==> src/rtl/pipe_pkg.sv <==
// pipe_pkg: shared control bundle, bubble constant and forwarding select encoding for the ID/EX stage.
package pipe_pkg;
  typedef struct packed {
    logic       reg_write;
    logic       alu_src;
    logic       mem_write;
    logic       result_src;
    logic       jump;
    logic       jret;
    logic       branch;
    logic       bne;
    logic [3:0] alu_ctrl;
  } ctrl_t;
  localparam ctrl_t CTRL_BUBBLE = '0;
  typedef enum logic [1:0] {FWD_RF = 2'b00, FWD_WB = 2'b01, FWD_MEM = 2'b10} fwd_sel_t;
endpackage

==> src/rtl/id_ex_pipe_if.sv <==
// id_ex_pipe_if: decode-side inputs, MEM/WB hazard inputs, execute-side outputs and hazard controls of the ID/EX register.
//   slave  : the pipeline register (consumes *_d, flush_e, hold_i, M/W info; drives *_e, stall_d, flush_d, fwd_*)
//   master : the surrounding datapath
//   ID_EX_PERF_EN adds bubble_cnt/flush_cnt.
interface id_ex_pipe_if #(parameter int DATA_W = 32, parameter int REG_W = 5) ();
  logic              valid_d, reg_write_d, alu_src_d, mem_write_d, result_src_d, jump_d, jret_d, branch_d, bne_d;
  logic [3:0]        alu_ctrl_d;
  logic [DATA_W-1:0] rd1_d, rd2_d, imm_d, pc_d, pc_plus4_d;
  logic [REG_W-1:0]  rs1_d, rs2_d, rd_d;
  logic              flush_e, hold_i, reg_write_m, reg_write_w;
  logic [REG_W-1:0]  rd_m, rd_w;
  logic              valid_e, reg_write_e, alu_src_e, mem_write_e, result_src_e, jump_e, jret_e, branch_e, bne_e;
  logic [3:0]        alu_ctrl_e;
  logic [DATA_W-1:0] rd1_e, rd2_e, imm_e, pc_e, pc_plus4_e;
  logic [REG_W-1:0]  rs1_e, rs2_e, rd_e;
  logic              stall_d, flush_d;
  logic [1:0]        fwd_a_e, fwd_b_e;
`ifdef ID_EX_PERF_EN
  logic [31:0]       bubble_cnt, flush_cnt;
`endif
  modport slave (
    input  valid_d, reg_write_d, alu_src_d, mem_write_d, result_src_d, jump_d, jret_d, branch_d, bne_d, alu_ctrl_d,
    input  rd1_d, rd2_d, imm_d, pc_d, pc_plus4_d, rs1_d, rs2_d, rd_d,
    input  flush_e, hold_i, reg_write_m, reg_write_w, rd_m, rd_w,
    output valid_e, reg_write_e, alu_src_e, mem_write_e, result_src_e, jump_e, jret_e, branch_e, bne_e, alu_ctrl_e,
    output rd1_e, rd2_e, imm_e, pc_e, pc_plus4_e, rs1_e, rs2_e, rd_e,
    output stall_d, flush_d, fwd_a_e, fwd_b_e
`ifdef ID_EX_PERF_EN
    , output bubble_cnt, flush_cnt
`endif
  );
  modport master (
    output valid_d, reg_write_d, alu_src_d, mem_write_d, result_src_d, jump_d, jret_d, branch_d, bne_d, alu_ctrl_d,
    output rd1_d, rd2_d, imm_d, pc_d, pc_plus4_d, rs1_d, rs2_d, rd_d,
    output flush_e, hold_i, reg_write_m, reg_write_w, rd_m, rd_w,
    input  valid_e, reg_write_e, alu_src_e, mem_write_e, result_src_e, jump_e, jret_e, branch_e, bne_e, alu_ctrl_e,
    input  rd1_e, rd2_e, imm_e, pc_e, pc_plus4_e, rs1_e, rs2_e, rd_e,
    input  stall_d, flush_d, fwd_a_e, fwd_b_e
`ifdef ID_EX_PERF_EN
    , input bubble_cnt, flush_cnt
`endif
  );
endinterface

==> src/rtl/id_ex_pipe_hazard_unit.sv <==
// hazard_unit: combinational load-use detection, decode stall/flush and EX operand forwarding selects.
//   in : valid_d, rs1_d, rs2_d (decode); valid_e, result_src_e, rd_e, rs1_e, rs2_e (execute);
//        flush_e, hold_i; reg_write_m/rd_m, reg_write_w/rd_w
//   out: lu, stall_d, flush_d, fwd_a_e, fwd_b_e
module hazard_unit import pipe_pkg::*; #(
  parameter int REG_W = 5
) (
  input  logic             valid_d,
  input  logic [REG_W-1:0] rs1_d,
  input  logic [REG_W-1:0] rs2_d,
  input  logic             valid_e,
  input  logic             result_src_e,
  input  logic [REG_W-1:0] rd_e,
  input  logic [REG_W-1:0] rs1_e,
  input  logic [REG_W-1:0] rs2_e,
  input  logic             flush_e,
  input  logic             hold_i,
  input  logic             reg_write_m,
  input  logic [REG_W-1:0] rd_m,
  input  logic             reg_write_w,
  input  logic [REG_W-1:0] rd_w,
  output logic             lu,
  output logic             stall_d,
  output logic             flush_d,
  output fwd_sel_t         fwd_a_e,
  output fwd_sel_t         fwd_b_e
);
  logic m_ok, w_ok;
  assign m_ok = reg_write_m & (rd_m != '0);
  assign w_ok = reg_write_w & (rd_w != '0);
  assign lu = valid_d & valid_e & result_src_e & (rd_e != '0) & ((rd_e == rs1_d) | (rd_e == rs2_d));
  // A taken branch discards the decode instruction, so there is nothing left to stall for.
  assign stall_d = hold_i | (lu & ~flush_e);
  assign flush_d = flush_e & ~hold_i;
  assign fwd_a_e = (m_ok && rd_m == rs1_e) ? FWD_MEM : (w_ok && rd_w == rs1_e) ? FWD_WB : FWD_RF;
  assign fwd_b_e = (m_ok && rd_m == rs2_e) ? FWD_MEM : (w_ok && rd_w == rs2_e) ? FWD_WB : FWD_RF;
endmodule

==> src/rtl/id_ex_pipe.sv <==
// id_ex_pipe: decode-to-execute pipeline register with load-use bubbles, flush bubbles and forwarding selects.
//   clk, rst : clock, synchronous active-high reset (clears every *_e, i.e. a bubble)
//   bus      : id_ex_pipe_if.slave (decode inputs, hazard inputs, execute outputs, stall_d/flush_d/fwd_*)
//   ID_EX_PERF_EN adds bubble_cnt/flush_cnt event counters.
module id_ex_pipe import pipe_pkg::*; #(
  parameter int DATA_W = 32,
  parameter int REG_W  = 5
) (
  input logic          clk,
  input logic          rst,
  id_ex_pipe_if.slave  bus
);
  ctrl_t             ctrl_d, ctrl_e;
  logic              valid_e, lu, bubble;
  logic [DATA_W-1:0] rd1_e, rd2_e, imm_e, pc_e, pc_plus4_e;
  logic [REG_W-1:0]  rs1_e, rs2_e, rd_e;
  fwd_sel_t          fwd_a, fwd_b;
  logic              stall, flush;
  assign ctrl_d = {bus.reg_write_d, bus.alu_src_d, bus.mem_write_d, bus.result_src_d,
                   bus.jump_d, bus.jret_d, bus.branch_d, bus.bne_d, bus.alu_ctrl_d};
  hazard_unit #(.REG_W(REG_W)) u_hazard (
    .valid_d      (bus.valid_d),
    .rs1_d        (bus.rs1_d),
    .rs2_d        (bus.rs2_d),
    .valid_e      (valid_e),
    .result_src_e (ctrl_e.result_src),
    .rd_e         (rd_e),
    .rs1_e        (rs1_e),
    .rs2_e        (rs2_e),
    .flush_e      (bus.flush_e),
    .hold_i       (bus.hold_i),
    .reg_write_m  (bus.reg_write_m),
    .rd_m         (bus.rd_m),
    .reg_write_w  (bus.reg_write_w),
    .rd_w         (bus.rd_w),
    .lu           (lu),
    .stall_d      (stall),
    .flush_d      (flush),
    .fwd_a_e      (fwd_a),
    .fwd_b_e      (fwd_b)
  );
  assign bubble = bus.flush_e | lu;
  always_ff @(posedge clk) begin
    if (rst) begin
      ctrl_e     <= CTRL_BUBBLE;
      valid_e    <= 1'b0;
      rd1_e      <= '0;
      rd2_e      <= '0;
      imm_e      <= '0;
      pc_e       <= '0;
      pc_plus4_e <= '0;
      rs1_e      <= '0;
      rs2_e      <= '0;
      rd_e       <= '0;
    end else if (!bus.hold_i) begin
      ctrl_e     <= bubble ? CTRL_BUBBLE : ctrl_d;
      valid_e    <= ~bubble & bus.valid_d;
      rd1_e      <= bubble ? '0 : bus.rd1_d;
      rd2_e      <= bubble ? '0 : bus.rd2_d;
      imm_e      <= bubble ? '0 : bus.imm_d;
      pc_e       <= bubble ? '0 : bus.pc_d;
      pc_plus4_e <= bubble ? '0 : bus.pc_plus4_d;
      rs1_e      <= bubble ? '0 : bus.rs1_d;
      rs2_e      <= bubble ? '0 : bus.rs2_d;
      rd_e       <= bubble ? '0 : bus.rd_d;
    end
  end
  assign {bus.reg_write_e, bus.alu_src_e, bus.mem_write_e, bus.result_src_e,
          bus.jump_e, bus.jret_e, bus.branch_e, bus.bne_e, bus.alu_ctrl_e} = ctrl_e;
  assign bus.valid_e    = valid_e;
  assign bus.rd1_e      = rd1_e;
  assign bus.rd2_e      = rd2_e;
  assign bus.imm_e      = imm_e;
  assign bus.pc_e       = pc_e;
  assign bus.pc_plus4_e = pc_plus4_e;
  assign bus.rs1_e      = rs1_e;
  assign bus.rs2_e      = rs2_e;
  assign bus.rd_e       = rd_e;
  assign bus.stall_d    = stall;
  assign bus.flush_d    = flush;
  assign bus.fwd_a_e    = fwd_a;
  assign bus.fwd_b_e    = fwd_b;
`ifdef ID_EX_PERF_EN
  logic [31:0] bubble_cnt, flush_cnt;
  always_ff @(posedge clk) begin
    if (rst) begin
      bubble_cnt <= '0;
      flush_cnt  <= '0;
    end else begin
      bubble_cnt <= bubble_cnt + {31'd0, lu & ~bus.flush_e & ~bus.hold_i};
      flush_cnt  <= flush_cnt + {31'd0, bus.flush_e & ~bus.hold_i};
    end
  end
  assign bus.bubble_cnt = bubble_cnt;
  assign bus.flush_cnt  = flush_cnt;
`endif
endmodule
==> src/flat_wrapper.sv <==
// flat-port wrapper written by rule: the top's interface ports become plain ports
module id_ex_pipe_flat import pipe_pkg::*;
#(
  parameter int DATA_W = 32,
  parameter int REG_W  = 5
)
  (clk, rst, bus_valid_d, bus_reg_write_d, bus_alu_src_d, bus_mem_write_d, bus_result_src_d, bus_jump_d, bus_jret_d, bus_branch_d, bus_bne_d, bus_alu_ctrl_d, bus_rd1_d, bus_rd2_d, bus_imm_d, bus_pc_d, bus_pc_plus4_d, bus_rs1_d, bus_rs2_d, bus_rd_d, bus_flush_e, bus_hold_i, bus_reg_write_m, bus_reg_write_w, bus_rd_m, bus_rd_w, bus_valid_e, bus_reg_write_e, bus_alu_src_e, bus_mem_write_e, bus_result_src_e, bus_jump_e, bus_jret_e, bus_branch_e, bus_bne_e, bus_alu_ctrl_e, bus_rd1_e, bus_rd2_e, bus_imm_e, bus_pc_e, bus_pc_plus4_e, bus_rs1_e, bus_rs2_e, bus_rd_e, bus_stall_d, bus_flush_d, bus_fwd_a_e, bus_fwd_b_e);
  id_ex_pipe_if #(.DATA_W(DATA_W), .REG_W(REG_W)) bus_i ();
  input logic clk;
  input logic rst;
  input wire logic [$bits(bus_i.valid_d)-1:0] bus_valid_d;
  input wire logic [$bits(bus_i.reg_write_d)-1:0] bus_reg_write_d;
  input wire logic [$bits(bus_i.alu_src_d)-1:0] bus_alu_src_d;
  input wire logic [$bits(bus_i.mem_write_d)-1:0] bus_mem_write_d;
  input wire logic [$bits(bus_i.result_src_d)-1:0] bus_result_src_d;
  input wire logic [$bits(bus_i.jump_d)-1:0] bus_jump_d;
  input wire logic [$bits(bus_i.jret_d)-1:0] bus_jret_d;
  input wire logic [$bits(bus_i.branch_d)-1:0] bus_branch_d;
  input wire logic [$bits(bus_i.bne_d)-1:0] bus_bne_d;
  input wire logic [$bits(bus_i.alu_ctrl_d)-1:0] bus_alu_ctrl_d;
  input wire logic [$bits(bus_i.rd1_d)-1:0] bus_rd1_d;
  input wire logic [$bits(bus_i.rd2_d)-1:0] bus_rd2_d;
  input wire logic [$bits(bus_i.imm_d)-1:0] bus_imm_d;
  input wire logic [$bits(bus_i.pc_d)-1:0] bus_pc_d;
  input wire logic [$bits(bus_i.pc_plus4_d)-1:0] bus_pc_plus4_d;
  input wire logic [$bits(bus_i.rs1_d)-1:0] bus_rs1_d;
  input wire logic [$bits(bus_i.rs2_d)-1:0] bus_rs2_d;
  input wire logic [$bits(bus_i.rd_d)-1:0] bus_rd_d;
  input wire logic [$bits(bus_i.flush_e)-1:0] bus_flush_e;
  input wire logic [$bits(bus_i.hold_i)-1:0] bus_hold_i;
  input wire logic [$bits(bus_i.reg_write_m)-1:0] bus_reg_write_m;
  input wire logic [$bits(bus_i.reg_write_w)-1:0] bus_reg_write_w;
  input wire logic [$bits(bus_i.rd_m)-1:0] bus_rd_m;
  input wire logic [$bits(bus_i.rd_w)-1:0] bus_rd_w;
  output wire logic [$bits(bus_i.valid_e)-1:0] bus_valid_e;
  output wire logic [$bits(bus_i.reg_write_e)-1:0] bus_reg_write_e;
  output wire logic [$bits(bus_i.alu_src_e)-1:0] bus_alu_src_e;
  output wire logic [$bits(bus_i.mem_write_e)-1:0] bus_mem_write_e;
  output wire logic [$bits(bus_i.result_src_e)-1:0] bus_result_src_e;
  output wire logic [$bits(bus_i.jump_e)-1:0] bus_jump_e;
  output wire logic [$bits(bus_i.jret_e)-1:0] bus_jret_e;
  output wire logic [$bits(bus_i.branch_e)-1:0] bus_branch_e;
  output wire logic [$bits(bus_i.bne_e)-1:0] bus_bne_e;
  output wire logic [$bits(bus_i.alu_ctrl_e)-1:0] bus_alu_ctrl_e;
  output wire logic [$bits(bus_i.rd1_e)-1:0] bus_rd1_e;
  output wire logic [$bits(bus_i.rd2_e)-1:0] bus_rd2_e;
  output wire logic [$bits(bus_i.imm_e)-1:0] bus_imm_e;
  output wire logic [$bits(bus_i.pc_e)-1:0] bus_pc_e;
  output wire logic [$bits(bus_i.pc_plus4_e)-1:0] bus_pc_plus4_e;
  output wire logic [$bits(bus_i.rs1_e)-1:0] bus_rs1_e;
  output wire logic [$bits(bus_i.rs2_e)-1:0] bus_rs2_e;
  output wire logic [$bits(bus_i.rd_e)-1:0] bus_rd_e;
  output wire logic [$bits(bus_i.stall_d)-1:0] bus_stall_d;
  output wire logic [$bits(bus_i.flush_d)-1:0] bus_flush_d;
  output wire logic [$bits(bus_i.fwd_a_e)-1:0] bus_fwd_a_e;
  output wire logic [$bits(bus_i.fwd_b_e)-1:0] bus_fwd_b_e;
  assign bus_i.valid_d = bus_valid_d;
  assign bus_i.reg_write_d = bus_reg_write_d;
  assign bus_i.alu_src_d = bus_alu_src_d;
  assign bus_i.mem_write_d = bus_mem_write_d;
  assign bus_i.result_src_d = bus_result_src_d;
  assign bus_i.jump_d = bus_jump_d;
  assign bus_i.jret_d = bus_jret_d;
  assign bus_i.branch_d = bus_branch_d;
  assign bus_i.bne_d = bus_bne_d;
  assign bus_i.alu_ctrl_d = bus_alu_ctrl_d;
  assign bus_i.rd1_d = bus_rd1_d;
  assign bus_i.rd2_d = bus_rd2_d;
  assign bus_i.imm_d = bus_imm_d;
  assign bus_i.pc_d = bus_pc_d;
  assign bus_i.pc_plus4_d = bus_pc_plus4_d;
  assign bus_i.rs1_d = bus_rs1_d;
  assign bus_i.rs2_d = bus_rs2_d;
  assign bus_i.rd_d = bus_rd_d;
  assign bus_i.flush_e = bus_flush_e;
  assign bus_i.hold_i = bus_hold_i;
  assign bus_i.reg_write_m = bus_reg_write_m;
  assign bus_i.reg_write_w = bus_reg_write_w;
  assign bus_i.rd_m = bus_rd_m;
  assign bus_i.rd_w = bus_rd_w;
  assign bus_valid_e = bus_i.valid_e;
  assign bus_reg_write_e = bus_i.reg_write_e;
  assign bus_alu_src_e = bus_i.alu_src_e;
  assign bus_mem_write_e = bus_i.mem_write_e;
  assign bus_result_src_e = bus_i.result_src_e;
  assign bus_jump_e = bus_i.jump_e;
  assign bus_jret_e = bus_i.jret_e;
  assign bus_branch_e = bus_i.branch_e;
  assign bus_bne_e = bus_i.bne_e;
  assign bus_alu_ctrl_e = bus_i.alu_ctrl_e;
  assign bus_rd1_e = bus_i.rd1_e;
  assign bus_rd2_e = bus_i.rd2_e;
  assign bus_imm_e = bus_i.imm_e;
  assign bus_pc_e = bus_i.pc_e;
  assign bus_pc_plus4_e = bus_i.pc_plus4_e;
  assign bus_rs1_e = bus_i.rs1_e;
  assign bus_rs2_e = bus_i.rs2_e;
  assign bus_rd_e = bus_i.rd_e;
  assign bus_stall_d = bus_i.stall_d;
  assign bus_flush_d = bus_i.flush_d;
  assign bus_fwd_a_e = bus_i.fwd_a_e;
  assign bus_fwd_b_e = bus_i.fwd_b_e;
  id_ex_pipe #(.DATA_W(DATA_W), .REG_W(REG_W)) u_core (.clk(clk), .rst(rst), .bus(bus_i));
endmodule
==> config.mk <==
export PLATFORM = asap7
export DESIGN_NAME = id_ex_pipe_flat
export DESIGN_NICKNAME = d
export VERILOG_FILES = /design/src/rtl/pipe_pkg.sv /design/src/rtl/id_ex_pipe_if.sv /design/src/rtl/id_ex_pipe_hazard_unit.sv /design/src/rtl/id_ex_pipe.sv /design/src/flat_wrapper.sv
export SDC_FILE = /design/constraint.sdc
export NUM_CORES = 1
export LEC_CHECK = 0
export ABC_CLOCK_PERIOD_IN_PS = 300
export BUFFER_PORTS_ARGS = -buffer_cell BUFx2_ASAP7_75t_R
export CAP_MARGIN = 20
export CORE_UTILIZATION = 49
export CORNER = TC
export DETAILED_ROUTE_END_ITERATION = 6
export GPL_ROUTABILITY_DRIVEN = 0
export GPL_TIMING_DRIVEN = 0
export PLACE_DENSITY_LB_ADDON = 0.3
export SLEW_MARGIN = 20
export SYNTH_ARGS = -nofsm -noshare
export SYNTH_HDL_FRONTEND = slang
export SYNTH_SLANG_ARGS = --single-unit
==> constraint.sdc <==
# times in ps, capacitances in fF
create_clock -name clk -period 300 [get_ports clk]
set_clock_uncertainty 5 [all_clocks]
set_input_delay 15 -clock clk [delete_from_list [all_inputs] [get_ports clk]]
set_output_delay 15 -clock clk [all_outputs]
set_load 2 [all_outputs]
Yosys cells after proc, flatten, opt, wreduce, memory -nomap -nowiden. Cells that the tools add are included.

Word-level logic and storage cells: 59. Output and inout bits: 194. Bits in registers: 188. Input bits: 204.

Bitwise gates (word level): 15. Muxes and demuxes: 13. Reduce and logical (&&, ||, !) cells: 7. Equality and inequality tests: 6.

Operators by type and width (count): 32-bit 2-to-1 mux (5); 5-bit equality test (6); 5-bit 2-to-1 mux (3); 5-bit nonzero test (3); 12-bit 2-to-1 mux (1); 1-bit AND (9); 1-bit logical AND (4); 2-bit 2-to-1 mux (2); 1-bit NOT (3); 1-bit bitwise OR (3); 1-bit 2-to-1 mux (2).

Longest topological paths before layout. Gate-level depths: netlist (run 1).

Depth in word-level cells: 7. Gate-level depth with buffers: 6. Mapped depth without buffers: 4.

Hierarchy. A second synthesis (run 1) with hierarchy kept.

Cell total of the unflattened synthesis: 1265. Area, all modules: 140.916 µm².

Modules (own cells, without submodules): id_ex_pipe (instances 1, cells an instance 1213, sequential area each 54.821 µm², area each 133.553 µm²); hazard_unit (instances 1, cells an instance 52, sequential area each 0.000 µm², area each 7.363 µm²).

Least setup slack after synthesis (run 1). No wires, ideal clock.

Path type: reg2reg. From: register u_core.rd_e[2] (netlist: u_core.bus.rd_e[2]). To: register u_core.pc_e[26] (netlist: u_core.bus.pc_e[26]). Setup slack: 33.6 ps. Data required time: 288.7 ps. Data arrival time: 255.1 ps. Setup time: 6.3 ps. Path buffers: 2. Stages on the path, launching flop included: 7. Clock period less this slack: 266.4 ps. Cell sequence: DFFHQNx1 XNOR2x1 OR5x1 AO21x2 BUFx3 BUFx6f AO32x1.

Longest elaborated chain between the ends: 5. Elaborated cells on any way between the ends: 8. Classes of those cells: eq/ne (2); mux (1); bitwise (4); reduce/logical (1).

Ends and longest elaborated chain: start, declared (line id_ex_pipe.sv:16) `logic [REG_W-1:0] rs1_e, rs2_e, rd_e;`; start signal, assigned (line id_ex_pipe.sv:65) `rd_e <= bubble ? '0 : bus.rd_d;`; 5-bit equality test / 5-bit nonzero test (equally long branches) (line id_ex_pipe_hazard_unit.sv:31) `assign lu = valid_d & valid_e & result_src_e & (rd_e != '0) & ((rd_e == rs1_d) | (rd_e == rs2_d));`; 1-bit bitwise OR / 1-bit AND (equally long branches) (line id_ex_pipe_hazard_unit.sv:31); 1-bit AND (*) (line id_ex_pipe_hazard_unit.sv:31); 1-bit bitwise OR (*) (line id_ex_pipe.sv:42) `assign bubble = bus.flush_e | lu;`; 32-bit 2-to-1 mux (*) (line id_ex_pipe.sv:61) `pc_e <= bubble ? '0 : bus.pc_d;`; end signal, assigned (line id_ex_pipe.sv:61); end, declared (line id_ex_pipe.sv:15) `logic [DATA_W-1:0] rd1_e, rd2_e, imm_e, pc_e, pc_plus4_e;`.

Every way passes the cells marked *; elsewhere a longest branch is shown, timed or not. A chain may end at the register's enable or synchronous reset.

Worst setup path in the final report (run 1).
From: register u_core.rd_e[1] (netlist: u_core.bus.rd_e[1]). To: output port bus_stall_d.

Longest elaborated chain between the ends: 5. Elaborated cells on any way between the ends: 8. Classes of those cells: eq/ne (2); bitwise (5); reduce/logical (1).

Ends and longest elaborated chain: 5-bit equality test / 5-bit nonzero test (equally long branches) (line id_ex_pipe_hazard_unit.sv:31); 1-bit bitwise OR / 1-bit AND (equally long branches) (line id_ex_pipe_hazard_unit.sv:31); 1-bit AND (*) (line id_ex_pipe_hazard_unit.sv:31); 1-bit AND (*) (line id_ex_pipe_hazard_unit.sv:33) `assign stall_d = hold_i | (lu & ~flush_e);`; 1-bit bitwise OR (*) (line id_ex_pipe_hazard_unit.sv:33); end, declared (line flat_wrapper.sv:53) `output wire logic [$bits(bus_i.stall_d)-1:0] bus_stall_d;`.

Marks and branches as above.

==> results of run 1 <==
-- worst max-delay path, cell delays in order, from the launching register on --
cell and delay, ps:
DFFHQNx1 72, XNOR2x1 31, OR5x1 49, AO21x2 30
BUFx6f 19, OAI21x1 12, BUFx3 21
-- final cells by class --
type | instances | area share
repair buffers | 985 | 0.364
flip-flops and latches | 188 | 0.271
multi-input cells | 426 | 0.225
plain buffers | 101 | 0.0505
inverters | 193 | 0.0418
clock buffers | 20 | 0.0200
well taps | 114 | 0.0164
clock inverters | 12 | 0.0100
-- power by group through the flow --
stage               Clock, mW  Combinational [mW]  Sequential (mW)
floorplan                   0               0.138            0.813
global placement            0               0.239            0.814
detailed placement          0               0.240            0.815
CTS                     0.627               0.295            0.788
global route            0.651               0.372            0.788
finish                  0.633               0.363            0.788
-- metal layers --
metal | up-vias | wire (um)
M7 | - | 0
M6 | 0 | 0
M5 | 2 | 322
M4 | 366 | 836
M3 | 1816 | 2560
M2 | 7232 | 1300
M1 | 5221 | -
-- cells in the final DEF, fill, tap and decap left out --
| cell | Yosys | layout |
|---|---|---|
| OR5x1 | 2 | 2 |
| OAI21x1 | 1 | 1 |
| AND4x1 | 4 | 4 |
| BUFx4 | 0 | 8 |
| CKINVDCx6p67 | 0 | 2 |
| BUFx3 | 1 | 11 |
| OA21x2 | 2 | 2 |
| BUFx2 | 89 | 1038 |
| AO21x2 | 1 | 1 |
| BUFx6f | 1 | 9 |
| NOR2x1 | 1 | 1 |
| AND5x2 | 0 | 1 |
| INVx6 | 0 | 2 |
| XNOR2x1 | 10 | 10 |
| INVx8 | 0 | 2 |
| AND2x2 | 1 | 1 |
| AND3x1 | 188 | 188 |
| INVx3 | 0 | 1 |
| CKINVDCx8 | 0 | 1 |
| XOR2x2 | 20 | 20 |
| OR4x1 | 3 | 3 |
| BUFx24 | 0 | 1 |
| INVx5 | 0 | 4 |
| BUFx4f | 0 | 4 |
| DFFHQNx1 | 188 | 187 |
| INVx1 | 193 | 193 |
| AO32x1 | 188 | 188 |
| DFFHQNx2 | 0 | 1 |
| BUFx10 | 0 | 16 |
| BUFx12f | 11 | 19 |
| NAND2x1 | 2 | 2 |
| AND5x1 | 3 | 2 |
-- state kept, by name, summed over array words and instances (netlist names) --
| register | flops |
|---|---|
| u_core.bus.jret_e | 1 |
| u_core.bus.branch_e | 1 |
| u_core.bus.rd1_e | 32 |
| u_core.bus.bne_e | 1 |
| u_core.bus.alu_src_e | 1 |
| u_core.bus.imm_e | 32 |
| u_core.bus.rd2_e | 32 |
| u_core.bus.rs1_e | 5 |
| u_core.bus.alu_ctrl_e | 4 |
| u_core.bus.valid_e | 1 |
| u_core.bus.result_src_e | 1 |
| u_core.bus.rd_e | 5 |
| u_core.bus.mem_write_e | 1 |
| u_core.bus.pc_plus4_e | 32 |
| u_core.bus.pc_e | 32 |
| u_core.bus.reg_write_e | 1 |
| u_core.bus.jump_e | 1 |
| u_core.bus.rs2_e | 5 |
-- through the flow --
stage / utilization / hold slack [ps] / cell area, um^2 / std cells
after floorplan: - / 29.2 / 118 / 909
after global placement: 0.631 / 46.2 / 150 / 1419
after detailed placement: 0.631 / 46.5 / 150 / 1419
after CTS: 0.750 / -45.7 / 179 / 1750
after global routing: 0.847 / 1.26 / 202 / 2039
final: 0.847 / 4.89 / 202 / 2039
-- cell families after synthesis --
logic type | count (synthesis) | share of synthesized area
buffers and inverters | 295 | 0.153
flip-flops | 188 | 0.464
AND/OR/NAND/NOR | 204 | 0.153
AO/OA/AOI/OAI | 192 | 0.189
XOR/XNOR | 30 | 0.0419
-- what timing repair did --
action / CTS / global route
endpoints found under the setup margin: 5 / 184
gates resized for setup: 10 / 50
pin swaps: 13 / 10
hold endpoints to repair: 188 / 91
cloned: 1 / 15
hold buffers: 294 / 271
setup buffers: 5 / 4
-- how the worst min path moves through the flow --
stage | startpoint | depth (start not counted) | slack [ps] | end
2_1_floorplan | bus_pc_d[26] | 2 | 29 | u_core.bus.pc_e[26]$_SDFFE_PP0N_
3_3_place_gp | bus_pc_plus4_d[20] | 3 | 46 | u_core.bus.pc_plus4_e[20]$_SDFFE_PP0N_
3_5_place_dp | bus_rd2_d[22] | 3 | 47 | u_core.bus.rd2_e[22]$_SDFFE_PP0N_
4_1_cts | bus_mem_write_d | 3 | -46 | u_core.bus.mem_write_e$_SDFFE_PP0N_
5_1_grt | bus_imm_d[8] | 6 | 1 | u_core.bus.imm_e[8]$_SDFFE_PP0N_
6_report | bus_pc_d[26] | 6 | 5 | u_core.bus.pc_e[26]$_SDFFE_PP0N_
==> results_dict.tcl, run 1 <==
set metrics [dict create \
    via_per_inst 7.18 \
    drc 0 \
    io_buffers 396 \
    timing.rr.end "u_core.bus.rd2_e[15]$_SDFFE_PP0N_" \
    netlist_top_cells_count "INVx1 (193), AND3x1 (188), AO32x1 (188), DFFHQNx1 (188), BUFx2 (89)" \
    rows 57 \
    synthFlopType "DFFHQNx1" \
    p_total_mw 1.78 \
    fillers 771 \
    yosys.area.top_type "DFFHQNx1" \
    crit_arrival_ps 323 \
    ant_nets 0 \
    synthCells 909 \
    path_class "reg2out" \
    use_m3 0.307 \
    synth_top_area_frac 0.464 \
    p_per_area_nw_per_um2 8830 \
    swShare 0.281 \
    worst_slack_ps -43.4 \
    clkSinkCount 188 \
    clkTransAtPathRegs_ps 22 \
    cp-endpoint "bus_stall_d" \
    min_period_ps 343 \
    rrSetupSlack_ps -31 \
    tightest_slew_ps 72.0 \
    status "finished with violations" \
    drt-initial-drc-count 419 \
    critPathMaxFanout 4 \
    ys_top_cells_by_area "DFFHQNx1 (46%), AO32x1 (19%), AND3x1 (14%)" \
    synth_nets 1113 \
    grt_pass1_vias 11647 \
    dr.pass1.iters 4 \
    synthToLayoutAreaGrowth_pct 70.9 \
    max-clock-path-buffers 2 \
    ir_drop_mv 4.49 \
    die_h_um 17.5 \
    ys_seq_area_frac 0.464 \
    fmax_mhz 2910 \
    multi_input_area_um2 45.6 \
    startpoint "u_core.bus.rd_e[1]$_SDFFE_PP0N_" \
    die_area_um2 308 \
    ys_ff_latch 188 \
    track_usage 0.148 \
    m2_usage 0.284 \
    ff2ff_path_depth 8 \
    maxSlewHeadroom 0.775 \
    critPathRequiredTime_ps 280 \
    drive_gt1_frac 0.594 \
    start_util 0.496 \
    p_leak_nw 208 \
    pwr-share-seq 0.442 \
    combPwrFrac 0.203 \
    clockRootBuffer "BUFx4" \
    cap_violations 0 \
    hold_viol_final 0 \
    num_io_pins 398 \
    cp-start-kind "flip-flop" \
    switching_power_mw 0.502 \
    rsz0062_at_grt "yes" \
    clockPowerShare 0.355 \
    diodes 0 \
    cp-end-kind "output port" \
    die_x_um 17.5 \
    coreArea_um2 239 \
    internal-power_mw 1.28 \
    grt.overflow.total 0 \
    dp_worst_setup_slack_ps -7.37 \
    r2r_start "u_core.bus.rd_e[1]$_SDFFE_PP0N_" \
    post-route-period-util 1.14 \
    synth_warnings 1 \
    ys_types 20 \
    syn-cell-area_um2 118 \
    async_flop_share 0 \
    postSynthAreaPerCell_um2 0.130 \
    grt_max_degree 19 \
    dp_hpwl_um 2560 \
    setup_violations 162 \
    cts_tree "done" \
    wl_per_cell_um 2.46 \
    cts_buffers 17 \
    hold_path_class "in2reg" \
    wl_um 5020 \
    violations "setup timing" \
    fin_nets 2116 \
    synth_most_common_cell "INVx1" \
    grt_pass1_wl_um 5830 \
    clkLatencyLatePin_ps 87 \
    tns_ps -2824 \
    final-max-slew-violation-count 0 \
    seq_area_um2 54.8 \
    num_vias 14637 \
    htree_levels 4 \
    busiest_layer "M3" \
    grtUsagem4 0.0799 \
]
Note: power is estimated with default switching activity, not from simulation.
==> inputs of run 2 (changes only) <==
--- a/config.mk
+++ b/config.mk
@@ -14,6 +14,7 @@
 export GPL_ROUTABILITY_DRIVEN = 0
 export GPL_TIMING_DRIVEN = 0
 export PLACE_DENSITY_LB_ADDON = 0.3
+export SKIP_CTS_REPAIR_TIMING = 1
 export SLEW_MARGIN = 20
 export SYNTH_ARGS = -nofsm -noshare
 export SYNTH_HDL_FRONTEND = slang
==> results_dict.tcl, run 2 (synthesis gave the netlist of run 1 again) <==
set metrics [dict create \
    die_h_um 17.5 \
    coreArea_um2 239 \
    ant_nets 0 \
    path_class "reg2out" \
    clkSinkCount 188 \
    die_area_um2 308 \
    htree_levels 4 \
    num_vias 12633 \
    tns_ps -2373 \
    grt_pass1_wl_um 4930 \
    grt_pass1_vias 9897 \
    drive_gt1_frac 0.530 \
    final_cell_mix "BUFx2 (777), INVx1 (193), AND3x1 (188), AO32x1 (188), DFFHQNx1 (187)" \
    worst_slack_ps -58.3 \
    io_buffers 396 \
    p_leak_nw 185 \
    num_io_pins 398 \
    cts_buffers 17 \
    fmax_mhz 2790 \
    placed_cells 1419 \
    place_area_um2 150 \
    wl_um 3960 \
    setup_violations 103 \
    clockRootBuffer "BUFx4" \
    grt_max_degree 19 \
    dr.pass1.iters 4 \
    p_per_area_nw_per_um2 9400 \
    maxSlewHeadroom 0.792 \
    tightest_slew_ps 66.5 \
    synthToLayoutAreaGrowth_pct 54.4 \
    min_period_ps 358 \
    clkLatencyLatePin_ps 86 \
    violations "hold timing, setup timing" \
    holdWs_ps -43.9 \
    hold_path_class "in2reg" \
    fin_area_um2 183 \
    wl_per_cell_um 2.24 \
    final-max-slew-violation-count 0 \
    max-clock-path-buffers 2 \
    critPathMaxFanout 8 \
    final_cells 1772 \
    final_common_cell "BUFx2" \
    start_util 0.496 \
    critPathRequiredTime_ps 280 \
    cts_tree "done" \
    diodes 0 \
    crit_arrival_ps 338 \
    cp-end-kind "output port" \
    status "finished with violations" \
    p_total_mw 1.72 \
    clkTransAtPathRegs_ps 19 \
    cap_violations 0 \
    die_x_um 17.5 \
    fin_nets 1849 \
    via_per_inst 7.13 \
    rows 57 \
    grt.overflow.total 0 \
    rsz0062_at_grt "yes" \
    dp_hpwl_um 2560 \
    drt-initial-drc-count 399 \
    post-route-period-util 1.19 \
    cp-start-kind "flip-flop" \
    track_usage 0.125 \
    ir_drop_mv 4.66 \
    hold_viol_final 90 \
    drc 0 \
]
run 2: metrics by stage:
| stage | setup slack [ps] | util |
|---|---|---|
| after CTS | -102 | 0.656 |
| final | -58.3 | 0.766 |
| after floorplan | 33.6 | - |
| after detailed placement | -7.37 | 0.631 |
| after global placement | -6.51 | 0.631 |
| after global routing | -69.9 | 0.766 |
run 2: final cells by class:
class | count | area, um^2
repair buffers | 719 | 55.0
multi-input cells | 426 | 45.8
flip-flops and latches | 188 | 54.8
plain buffers | 100 | 9.26
clock buffers | 20 | 4.04
inverters | 193 | 8.44
fillers | 1019 | 55.9
clock inverters | 12 | 2.03
well taps | 114 | 3.32
run 2: per-layer routing:
| layer | up-vias | track usage | wire length [um] |
|---|---|---|---|
| M3 | 1282 | 0.233 | 1930 |
| M5 | 2 | 0.0482 | 217 |
| M4 | 237 | 0.0736 | 625 |
| M6 | 0 | 0 | 1 |
| M7 | - | 0 | 0 |
| M1 | 4688 | - | - |
| M2 | 6424 | 0.263 | 1190 |
run 2: final timing paths:
check / start / end / slack (ps) / cells after the start
setup / recovery: u_core.bus.rd_e[1]$_SDFFE_PP0N_ / bus_stall_d / -58 / 6
hold / removal: bus_rd1_d[6] / u_core.bus.rd1_e[6]$_SDFFE_PP0N_ / -44 / 3
setup reg to reg: u_core.bus.rd_e[1]$_SDFFE_PP0N_ / u_core.bus.pc_e[21]$_SDFFE_PP0N_ / -28 / 8
hold reg to reg: u_core.bus.pc_plus4_e[0]$_SDFFE_PP0N_ / u_core.bus.pc_plus4_e[0]$_SDFFE_PP0N_ / 63 / 2
run 2: critical path: stages (launching register included):
cell	delay, ps
DFFHQNx1	71
XNOR2x1	31
OR5x1	51
AO21x2	36
BUFx6f	25
OAI21x1	13
BUFx3	22
run 2: report_power, final:
part / internal (mW) / switching [mW]
Sequential: 0.776 / 0.0108
Clock: 0.308 / 0.319
Combinational: 0.162 / 0.142
